$ cat src/rtl/vec_pack.sv
// vec_pack: gathers three signed 32-bit scalars from a show-ahead FIFO into a
// 3-component vector and pushes it to a vector FIFO. Scalar k of a triple lands
// in component k. Collection and write phases never overlap, so a vector takes
// at least four cycles.
module vec_pack #(
  parameter int unsigned CNT_WIDTH = 32
) (
  input  logic                 clock,
  input  logic                 reset,
  input  logic signed [31:0]   in,
  input  logic                 in_empty,
  output logic                 in_rd_en,
  output logic signed [31:0]   out [2:0],
  input  logic                 out_full,
  output logic                 out_wr_en,
  output logic [1:0]           idx,
  output logic [CNT_WIDTH-1:0] vec_count
);

  localparam logic S_COLLECT = 1'b0;
  localparam logic S_WRITE   = 1'b1;

  logic                 state_q, state_d;
  logic [1:0]           idx_q, idx_d;
  logic [CNT_WIDTH-1:0] cnt_q, cnt_d;
  logic signed [31:0]   out_q [2:0];

  // Handshake strobes; reset is folded in so neither strobe can fire while
  // reset is held, even though the state register is already in S_COLLECT.
  always_comb begin
    in_rd_en  = 1'b0;
    out_wr_en = 1'b0;
    if (!reset) begin
      in_rd_en  = (state_q == S_COLLECT) && !in_empty;
      out_wr_en = (state_q == S_WRITE) && !out_full;
    end
  end

  // Next-state for FSM, component index and vector counter.
  always_comb begin
    state_d = state_q;
    idx_d   = idx_q;
    cnt_d   = cnt_q;
    if (state_q == S_COLLECT) begin
      if (in_rd_en) begin
        if (idx_q == 2'd2) begin
          idx_d   = 2'd0;
          state_d = S_WRITE;
        end else begin
          idx_d = idx_q + 2'd1;
        end
      end
    end else begin
      if (out_wr_en) begin
        cnt_d   = cnt_q + 1'b1;  // wraps naturally at 2^CNT_WIDTH
        state_d = S_COLLECT;
      end
    end
  end

  // Control state registers.
  always_ff @(posedge clock or posedge reset) begin
    if (reset) begin
      state_q <= S_COLLECT;
      idx_q   <= 2'd0;
      cnt_q   <= '0;
    end else begin
      state_q <= state_d;
      idx_q   <= idx_d;
      cnt_q   <= cnt_d;
    end
  end

  // Component capture; only the slot being read changes, others keep their
  // previous-vector contents until overwritten.
  always_ff @(posedge clock or posedge reset) begin
    if (reset) begin
      out_q[0] <= '0;
      out_q[1] <= '0;
      out_q[2] <= '0;
    end else if (in_rd_en) begin
      out_q[idx_q] <= in;
    end
  end

  // Drive registered values to the ports.
  always_comb begin
    out[0]    = out_q[0];
    out[1]    = out_q[1];
    out[2]    = out_q[2];
    idx       = idx_q;
    vec_count = cnt_q;
  end

endmodule

$ cat config.mk
export PLATFORM = asap7
export DESIGN_NAME = vec_pack
export DESIGN_NICKNAME = d
export VERILOG_FILES = /design/src/rtl/vec_pack.sv
export SDC_FILE = /design/constraint.sdc
export NUM_CORES = 1
export LEC_CHECK = 0
export BUFFER_PORTS_ARGS = -buffer_cell BUFx2_ASAP7_75t_R
export CAP_MARGIN = 20
export CORE_ASPECT_RATIO = 1.75
export CORE_MARGIN = 1.5
export CORE_UTILIZATION = 40
export CORNER = BC
export DETAILED_ROUTE_END_ITERATION = 16
export MAX_ROUTING_LAYER = M5
export PLACE_DENSITY = 0.69
export SLEW_MARGIN = 15
export SYNTH_ARGS = -nofsm -noshare
export SYNTH_HDL_FRONTEND = slang
export SYNTH_SLANG_ARGS = --single-unit
$ cat constraint.sdc
# times in ps, capacitances in fF
create_clock -name clock -period 430 [get_ports clock]
set_input_delay 43 -clock clock [delete_from_list [all_inputs] [get_ports clock]]
set_output_delay 43 -clock clock [all_outputs]
set_load 1 [all_outputs]
==> results.py, run 1 <==
metrics = {
    "logic_synthesis": {
        "synth_most_common_cell": "INVx1",
        "yosys_most_used_dff": "DFFASRHQNx1",
        "post_synthesis_area_per_instance_um2": 0.151,
        "synth_area_um2": 84.8,
        "post_synth_inst_count": 561,
        "synth_seq_area_share_pct": 58.6,
        "async_flop_share_pct": 100,
        "synth_largest_area_cell": "DFFASRHQNx1",
        "yosysTopAreaCellShare_pct": 58.6,
        "synth.area.top_cells": "DFFASRHQNx1 59%, OA21x2 12%, NAND2x1 9.9%",
        "synth_cell_type_count": 19,
        "post_synth_most_frequent_cells": "134 x INVx1, 131 x DFFASRHQNx1, 96 x NAND2x1, 96 x OA21x2, 22 x BUFx2",
        "yosys_warnings": 1,
        "synth_seq_cells": 131,
    },
    "clocking": {
        "postCtsResizedCells": 0,
        "clkSlewWorstSetupHoldPaths_ps": 12,
        "cts_max_level": 4,
        "post-cts-setup-buffers": 0,
        "cts_tree": "built",
        "clkLatencyLatePin_ps": 61,
        "clock_sink_count": 131,
        "cts-root-to-sink-buffers": 2,
        "clockRootBuffer": "BUFx4",
        "total_cts_buffers": 17,
        "cts_hold_buffers": 32,
    },
    "placement": {
        "dp_hpwl_mm": 1.35,
        "port-buffer-count": 167,
        "final_weighted_congestion_in_routability_driven_placement": 0.585,
        "area_of_placed_instances_um2": 106,
    },
    "routing": {
        "firstDrtPassIters": 2,
        "dr_total_vias": 5840,
        "drtAntennaViolNets": 0,
        "drc_errors": 0,
        "routed-wl-m4_um": 169,
        "avgRoutedWirePerCell_um": 1.71,
        "first_iter_violations": 87,
        "wl_m2_um": 665,
        "viasPerCell": 5.58,
        "maxUsedRoutingLayer": "M5",
        "wl_m3_um": 878,
        "postRouteWirelength_mm": 1.80,
    },
    "cells_and_area": {
        "layout.cell_area.non_filler_um2": 114,
        "syn2layout_area_growth_pct": 33.9,
        "fillCellCount": 1104,
        "layout.area.seq_um2": 49.7,
        "drive_above_1_share_pct": 41.3,
        "multiInputGateArea_um2": 27.7,
        "insertedDiodeCount": 0,
        "count_of_nets_after_finishing": 930,
    },
    "outcome": {
        "outcome": "finished clean",
    },
    "sta": {
        "max-slew-margin-rel_pct": 37.9,
        "fin_crit_ps": 263,
        "period_share_pct": 61.1,
        "final.setup_skew_ps": 4.06,
        "report.final.setup_viol": 0,
        "timing.final.max_slew_violations": 0,
        "timing_hold_violations_final": 0,
        "worst-slew-pin-transition_ps": 199,
        "timing.fmax_mhz": 3810,
        "post_route_setup_tns_ps": 0,
        "unrepaired_setup_endpoints_after_global_routing": "false",
    },
    "critical_path": {
        "worstPathArrival_ps": 308,
        "worst_ep_required_time_ps": 475,
        "r2r.worst_path.cells": 6,
        "delay_contributed_by_the_slowest_stage_of_the_critical_path_ps": 59,
        "critPathLaunchType": "flop",
        "timing.critical_path.cells": "INVx1 -> OR3x1 -> OR3x2 -> BUFx6f -> NAND2x1 -> OA21x2",
        "worstPathMaxFanout": 38,
        "timing.setup.critical_path_class": "flop to flop",
        "end_kind": "flop",
        "cp.depth": 6,
        "cpLargestDelayFamily": "simple AND/OR/NAND/NOR gates",
        "cpMaxStageDelayCell": "OR3x2",
        "worstPathBufferInverterCount": 2,
    },
    "worst_hold_path": {
        "whs_path_depth": 3,
        "worstHoldPathType": "input pin to flop",
    },
    "global_route": {
        "grt.overflow.total": 0,
        "grt_first_pass_wirelength_mm": 2.87,
        "grt_pass1_vias": 5570,
        "gr-usage-all-layers_pct": 9.26,
        "grt_max_degree": 73,
    },
    "die": {
        "floorplan.initialDensity_pct": 40.9,
        "die_height_um": 22.3,
        "die_footprint_um2": 312,
        "core_um2": 207,
        "fp.dieW_um": 14.0,
        "placementRows": 70,
        "num_io_pins": 168,
    },
    "run": {
        "drv_cap": 0,
    },
    "pwr": {
        "cellPowerDensity_nw_per_um2": 18400,
        "static-leakage-power_nw": 56.1,
        "vdd.ir_drop.worst_uv": 8830,
    },
}
==> placed cells by master (no fill, tap or decap), drive strengths merged <==
cell and instances:
NAND2 96, OR2 6, AO21 1, OA21 96, XNOR2 24, OR5 2, OR3 17, INV 140
AND3 1, OR4 10, TIEHI 131, NOR2 1, DFFASRHQN 131, AND2 9, OAI21 10, BUF 232
==> final timing paths <==
path	slack, ps	startpoint	endpoint
min in group asynchronous	12	reset	vec_count[1]
max in group asynchronous	274	reset	out[12]
worst min-delay path	10	in[15]	out[47]
worst max-delay path	167	state_q	out[68]
worst min register to register	41	idx[1]	idx[1]
worst max register to register	167	state_q	out[68]
==> where the power goes <==
| part | internal, mW | switching (mW) | total (mW) |
|---|---|---|---|
| combinational | 0.445 | 0.309 | 0.754 |
| clock | 0.299 | 0.185 | 0.484 |
| sequential | 0.712 | 0.140 | 0.852 |
==> per-stage QoR <==
stage / instances / hold slack, ps / setup slack (ps) / power (mW) / utilization (%)
floorplan: 691 / 38.8 / 139 / 1.35 / -
global placement: 982 / 40.3 / 182 / 1.61 / 51.1
detailed placement: 982 / 40.4 / 179 / 1.62 / 51.1
CTS: 1046 / 7.89 / 179 / 2.11 / 54.6
global route: 1047 / 7.05 / 167 / 2.17 / 54.8
finish: 1047 / 10.4 / 167 / 2.09 / 54.8
==> area by class of cell <==
class | instances | share of cell area (%)
Tie cell | 131 | 5.05
Sequential cell | 131 | 43.7
Inverter | 134 | 5.19
Tap cell | 140 | 3.60
Clock inverter | 6 | 0.437
Multi-Input combinational cell | 273 | 24.4
Timing Repair Buffer | 206 | 13.6
Clock buffer | 26 | 4.06
==> layer usage <==
metal | vias up | global-route usage [%]
M7 | - | -
M6 | 0 | -
M5 | 0 | 2.63
M4 | 83 | 3.05
M3 | 343 | 14.0
M2 | 3197 | 15.3
M1 | 2217 | -
==> kinds of logic (layout without fill, tap and decap cells) <==
| group | after synthesis | after routing | share of synthesized area (%) |
|---|---|---|---|
| flip-flops | 131 | 131 | 58.6 |
| buffers and inverters | 156 | 372 | 8.80 |
| AO/OA/AOI/OAI | 107 | 107 | 13.0 |
| XOR/XNOR | 24 | 24 | 4.61 |
| AND/OR/NAND/NOR | 142 | 142 | 14.9 |
| other | 1 | 131 | 0.0516 |
==> worst register-to-register path, stage delays in order (launching register included) <==
cell and delay, ps:
DFFASRHQNx1 47, INVx1 11, OR3x1 27, OR3x2 60
BUFx6f 42, NAND2x1 43, OA21x2 18
==> sequential cells by signal, summed over array words and instances, names as in the netlist <==
register / cells
idx: 2
vec_count: 32
state_q: 1
out: 96
(Power assumes the default switching activity.)
==> run 2, diff against run 1 <==
clock period = 240 ps   (was 430 ps; I/O delays follow)
==> run 2 against run 1 <==
  * Non-clock buffer count is 49 higher
  * Via count grew 2.3%
  * Critical path depth decreased by 1
  * First-iteration DRC count grew 45%
  * Final cell count grew 4.3%
  * Largest power group unchanged
==> results.py, run 2 (synthesized netlist as in run 1, its figures left out) <==
metrics = {
    "outcome": {
        "outcome": "finished clean",
    },
    "sta": {
        "fin_crit_ps": 223,
        "period_share_pct": 93.0,
        "timing_hold_violations_final": 0,
        "report.final.setup_viol": 0,
        "post_route_setup_tns_ps": 0,
        "final.setup_skew_ps": 3.92,
        "timing.fmax_mhz": 4480,
        "unrepaired_setup_endpoints_after_global_routing": "false",
        "worst-slew-pin-transition_ps": 228,
        "timing.final.max_slew_violations": 0,
        "max-slew-margin-rel_pct": 28.6,
    },
    "pwr": {
        "share_clk_of_total_power_pct": 23.6,
        "total_switching_power_mw": 1.12,
        "vdd.ir_drop.worst_uv": 14400,
        "switching_share_pct": 29.5,
        "cellPowerDensity_nw_per_um2": 32500,
        "cell_internal_pwr_mw": 2.69,
        "static-leakage-power_nw": 59.5,
        "comb_power_share_pct": 36.4,
        "sequentialPowerShare_pct": 40.0,
        "fin_total_pwr_mw": 3.81,
    },
    "clocking": {
        "clockRootBuffer": "BUFx4",
        "total_cts_buffers": 17,
        "cts_tree": "built",
        "clkSlewWorstSetupHoldPaths_ps": 12,
        "cts-root-to-sink-buffers": 2,
        "cts_max_level": 4,
        "clock_sink_count": 131,
        "clkLatencyLatePin_ps": 62,
        "post-cts-setup-buffers": 0,
    },
    "die": {
        "core_um2": 207,
        "floorplan.initialDensity_pct": 40.9,
        "die_height_um": 22.3,
        "die_footprint_um2": 312,
        "fp.dieW_um": 14.0,
        "num_io_pins": 168,
        "placementRows": 70,
    },
    "critical_path": {
        "end_kind": "flop",
        "critical_path.startpoint": "vec_count[1]",
        "cpMaxStageDelayCell": "DFFASRHQNx1",
        "timing.setup.critical_path_class": "flop to flop",
        "timing.reg2reg.setup_slack_ps": 17,
        "critical_path.most_common_cell": "OR3x1",
        "timing.rr.start": "vec_count[1]",
        "worstPathMaxFanout": 7,
        "r2r.worst_path.cells": 5,
        "critPathLaunchType": "flop",
        "worst_r2r_endpoint": "vec_count[23]",
        "delay_contributed_by_the_slowest_stage_of_the_critical_path_ps": 47,
        "worst_ep_required_time_ps": 287,
        "worstPathArrival_ps": 270,
        "timing.critical_path.cells": "OR5x1 -> OR4x2 -> OR3x1 -> OR3x1 -> XNOR2x2",
    },
    "cells_and_area": {
        "most_frequent_cells_in_the_layout": "242 x BUFx2, 133 x INVx1, 131 x DFFASRHQNx1, 131 x TIEHIx1",
        "largest_register_ff_count": 96,
        "insertedDiodeCount": 0,
        "multiInputGateArea_um2": 27.7,
        "fillCellCount": 1093,
        "syn2layout_area_growth_pct": 38.5,
        "fin_cells": 1092,
        "layout.area.seq_um2": 49.7,
        "count_of_nets_after_finishing": 979,
        "layout_commonest_cell": "BUFx2",
        "drive_above_1_share_pct": 44.1,
    },
    "routing": {
        "postRouteWirelength_mm": 1.81,
        "drc_errors": 0,
        "drtAntennaViolNets": 0,
        "viasPerCell": 5.47,
        "first_iter_violations": 126,
        "dr_total_vias": 5976,
        "firstDrtPassIters": 3,
        "avgRoutedWirePerCell_um": 1.66,
    },
    "global_route": {
        "grt_pass1_vias": 5709,
        "grt.overflow.total": 0,
        "grt_first_pass_wirelength_mm": 2.91,
        "grt_max_degree": 132,
        "gr-usage-all-layers_pct": 9.39,
    },
    "worst_hold_path": {
        "worstHoldPathType": "input pin to flop",
        "worst_hold_path.endpoint": "out[31]",
        "whs_path_depth": 4,
        "worst_hold_startpoint": "in[31]",
    },
    "run": {
        "drv_cap": 0,
    },
    "placement": {
        "dp_cells": 990,
        "final_weighted_congestion_in_routability_driven_placement": 0.567,
        "port-buffer-count": 167,
        "dp_hpwl_mm": 1.34,
    },
}
run 2: cell types whose count changed in the layout (fill, tap and decap cells not counted), sizes merged:
cell / change
BUF: +49
INV: -4
run 2: worst max-delay path by stage:
stage,endpoint,slack [ps],cells past startpoint
finish,vec_count[23],17,5
global route,vec_count[29],10,5
CTS,vec_count[29],18,5
detailed placement,vec_count[29],19,5
global placement,vec_count[29],20,5
floorplan,vec_count[1],19,5
run 2: layout make-up:
| cell class | count | area share, % |
|---|---|---|
| multi-input combinational | 273 | 23.6 |
| clock buffer | 26 | 4.32 |
| tie | 131 | 4.88 |
| inverter | 134 | 5.02 |
| timing repair buffer | 255 | 16.3 |
| tap | 140 | 3.48 |
| clock inverter | 2 | 0.124 |
| sequential | 131 | 42.3 |
run 2: per-stage QoR:
| stage | hold slack, ps | instance area [um^2] | setup slack (ps) | utilization, % |
|---|---|---|---|---|
| 3_3_place_gp | 39.9 | 107 | 20.0 | 51.5 |
| 2_1_floorplan | 28.9 | 90.5 | 18.7 | - |
| 4_1_cts | 0.334 | 117 | 18.5 | 56.6 |
| 5_1_grt | 0.619 | 117 | 10.1 | 56.7 |
| 3_5_place_dp | 40.6 | 107 | 19.5 | 51.5 |
| 6_report | 3.96 | 117 | 16.8 | 56.7 |
run 2: repair_timing:
item	in CTS	in global routing
hold endpoints to repair	97	3
hold buffers	73	1
resized for setup	0	0
run 2: worst max-delay path, delay by kind of cell, from the launching register on:
| kind | cells | cell delay, ps |
|---|---|---|
| xor+xnor | 1 | 21 |
| simple gates | 4 | 137 |
| flops | 1 | 47 |
run 2: metal layers:
metal	wire (um)	track usage (%)
M3	900	14.5
M4	176	3.24
M6	0	-
M2	664	15.2
M7	0	-
M5	73	2.52
run 2: power by group through the flow:
stage	sequential, mW	combinational, mW	clock [mW]
global placement	1.54	1.36	0
floorplan	1.51	0.903	0
finish	1.52	1.39	0.902
detailed placement	1.54	1.36	0
global route	1.54	1.47	0.941
CTS	1.53	1.41	0.916
==> run 3, diff against run 2 <==
==> constraint.sdc (replaced) <==
# times in ps, capacitances in fF
create_clock -name clock -period 240 [get_ports clock]
set_input_delay 36 -clock clock [delete_from_list [all_inputs] [get_ports clock]]
set_output_delay 36 -clock clock [all_outputs]
set_load 1 [all_outputs]
==> run 3 against run 2 <==
  * Global-route usage fell by 0.078 points
  * Via count fell by 2.4%
  * Worst hold slack got worse by 0.94 ps
  * Clock-buffer cell count fell by 1
  * Setup slack got worse by 0.86 ps
  * Die area did not move
  * Clock power fell by 1%
  * Combinational power barely moved
  * First-iteration DRC count fell by 4.8%
  * Design area fell by 1.8%
  * Clock skew rose by 0.17 ps
  * Critical endpoint is now vec_count[29]
==> results.py, run 3 (synthesized netlist as in run 1, its figures left out) <==
metrics = {
    "critical_path": {
        "critical_path.startpoint": "vec_count[1]",
        "delay_contributed_by_the_slowest_stage_of_the_critical_path_ps": 47,
        "cp.depth": 5,
        "cpLargestDelayFamily": "simple AND/OR/NAND/NOR gates",
        "timing.critical_path.cells": "OR5x1 -> OR4x2 -> OR3x2 -> OR4x1 -> XNOR2x1",
        "r2r.worst_path.cells": 5,
        "timing.setup.critical_path_class": "flop to flop",
        "worst_ep_required_time_ps": 286,
        "worst_r2r_endpoint": "vec_count[29]",
        "cpMaxStageDelayCell": "DFFASRHQNx1",
        "worstPathBufferInverterCount": 0,
        "critPathLaunchType": "flop",
        "worstPathArrival_ps": 270,
        "worstPathMaxFanout": 7,
        "timing.rr.start": "vec_count[1]",
        "critical_path.endpoint": "vec_count[29]",
        "end_kind": "flop",
        "timing.reg2reg.setup_slack_ps": 16,
    },
    "routing": {
        "firstDrtPassIters": 4,
        "routed-wl-m4_um": 172,
        "viasPerCell": 5.48,
        "maxUsedRoutingLayer": "M5",
        "first_iter_violations": 120,
        "drtAntennaViolNets": 0,
        "wl_m2_um": 665,
        "postRouteWirelength_mm": 1.83,
        "dr_total_vias": 5830,
        "drc_errors": 0,
        "wl_m3_um": 915,
        "avgRoutedWirePerCell_um": 1.73,
    },
    "worst_hold_path": {
        "whs_path_depth": 3,
        "worstHoldPathType": "input pin to flop",
    },
    "clocking": {
        "total_cts_buffers": 17,
        "clkLatencyLatePin_ps": 62,
        "clock_sink_count": 131,
        "cts_max_level": 4,
        "clkSlewWorstSetupHoldPaths_ps": 13,
        "cts_tree": "built",
        "clockRootBuffer": "BUFx4",
        "cts-root-to-sink-buffers": 2,
    },
    "die": {
        "fp.dieW_um": 14.0,
        "die_footprint_um2": 312,
        "core_um2": 207,
        "placementRows": 70,
        "die_height_um": 22.3,
        "num_io_pins": 168,
        "floorplan.initialDensity_pct": 40.9,
    },
    "sta": {
        "fin_crit_ps": 224,
        "post_route_setup_tns_ps": 0,
        "report.final.setup_viol": 0,
        "timing.fmax_mhz": 4460,
        "worst-slew-pin-transition_ps": 138,
        "timing_hold_violations_final": 0,
        "max-slew-margin-rel_pct": 56.7,
        "unrepaired_setup_endpoints_after_global_routing": "false",
        "hold_slack_ps": 3.02,
        "period_share_pct": 93.4,
        "final.setup_skew_ps": 4.09,
        "timing.final.max_slew_violations": 0,
    },
    "placement": {
        "final_weighted_congestion_in_routability_driven_placement": 0.573,
        "port-buffer-count": 167,
        "dp_hpwl_mm": 1.37,
    },
    "outcome": {
        "outcome": "finished clean",
    },
    "pwr": {
        "static-leakage-power_nw": 58.3,
        "vdd.ir_drop.worst_uv": 13200,
        "cellPowerDensity_nw_per_um2": 32800,
    },
    "cells_and_area": {
        "fraction_of_the_core_area_covered_by_cells_at_the_end_of_the_flow_pct": 55.6,
        "fillCellCount": 1081,
        "drive_above_1_share_pct": 42.4,
        "count_of_nets_after_finishing": 947,
        "syn2layout_area_growth_pct": 35.9,
        "largest_register_ff_count": 96,
        "multiInputGateArea_um2": 27.7,
        "layout_commonest_cell": "BUFx2",
        "most_frequent_cells_in_the_layout": "207 x BUFx2, 133 x INVx1, 131 x DFFASRHQNx1, 131 x TIEHIx1",
        "insertedDiodeCount": 0,
        "layout.area.seq_um2": 49.7,
    },
    "global_route": {
        "gr-usage-all-layers_pct": 9.32,
        "grt.overflow.total": 0,
        "grt_pass1_vias": 5537,
        "grt_first_pass_wirelength_mm": 2.87,
        "grt_max_degree": 132,
    },
    "run": {
        "drv_cap": 0,
    },
}
## run 3: worst min path at each step
| stage | start | endpoint | slack [ps] |
|---|---|---|---|
| 2_1_floorplan | state_q | state_q | 39 |
| 3_3_place_gp | state_q | state_q | 40 |
| 3_5_place_dp | state_q | state_q | 40 |
| 4_1_cts | in[23] | out[55] | 0.02 |
| 5_1_grt | in[22] | out[86] | 0.1 |
| 6_report | in[0] | out[64] | 3 |
## run 3: cell type report
cell class	count	area share, %
Inverter	134	5.11
Timing Repair Buffer	223	14.7
Clock inverter	6	0.430
Tap cell	140	3.54
Sequential cell	131	43.1
Multi-Input combinational cell	273	24.0
Tie cell	131	4.97
Clock buffer	25	4.11
## run 3: repair_timing
| item | 4_1_cts | 5_1_grt |
|---|---|---|
| resized for setup | 0 | 0 |
| setup buffers | 0 | 0 |
| hold buffers | 32 | 6 |
| endpoints found under the setup margin | 0 | 0 |
| endpoints found under the hold margin | 96 | 24 |
## run 3: where the power goes
group	internal [mW]	leakage, nW	switching, mW	total (mW)
sequential	1.28	15.9	0.247	1.52
clock	0.556	4.79	0.336	0.892
combinational	0.807	37.6	0.560	1.37
## run 3: through the flow
step                total power [mW]  std cells  setup slack (ps)  area, um^2
floorplan                       2.42        691              6.73        90.5
global placement                2.90        993              13.5         107
detailed placement              2.91        993              13.2         107
CTS                             3.82       1056              15.5         114
global route                    3.93       1063              9.92         115
finish                          3.78       1063              16.0         115
## run 3: worst reg2reg max path: stages, from the launching register on
cell and delay (ps):
DFFASRHQNx1 47, OR5x1 38, OR4x2 42, OR3x2 40
OR4x1 33, XNOR2x1 10
## run 3: routing by layer
metal / global-route usage (%) / vias to the layer above
M1: - / 2250
M2: 15.1 / 3159
M3: 14.3 / 337
M4: 2.93 / 84
M5: 2.81 / 0
M6: - / 0
M7: - / -
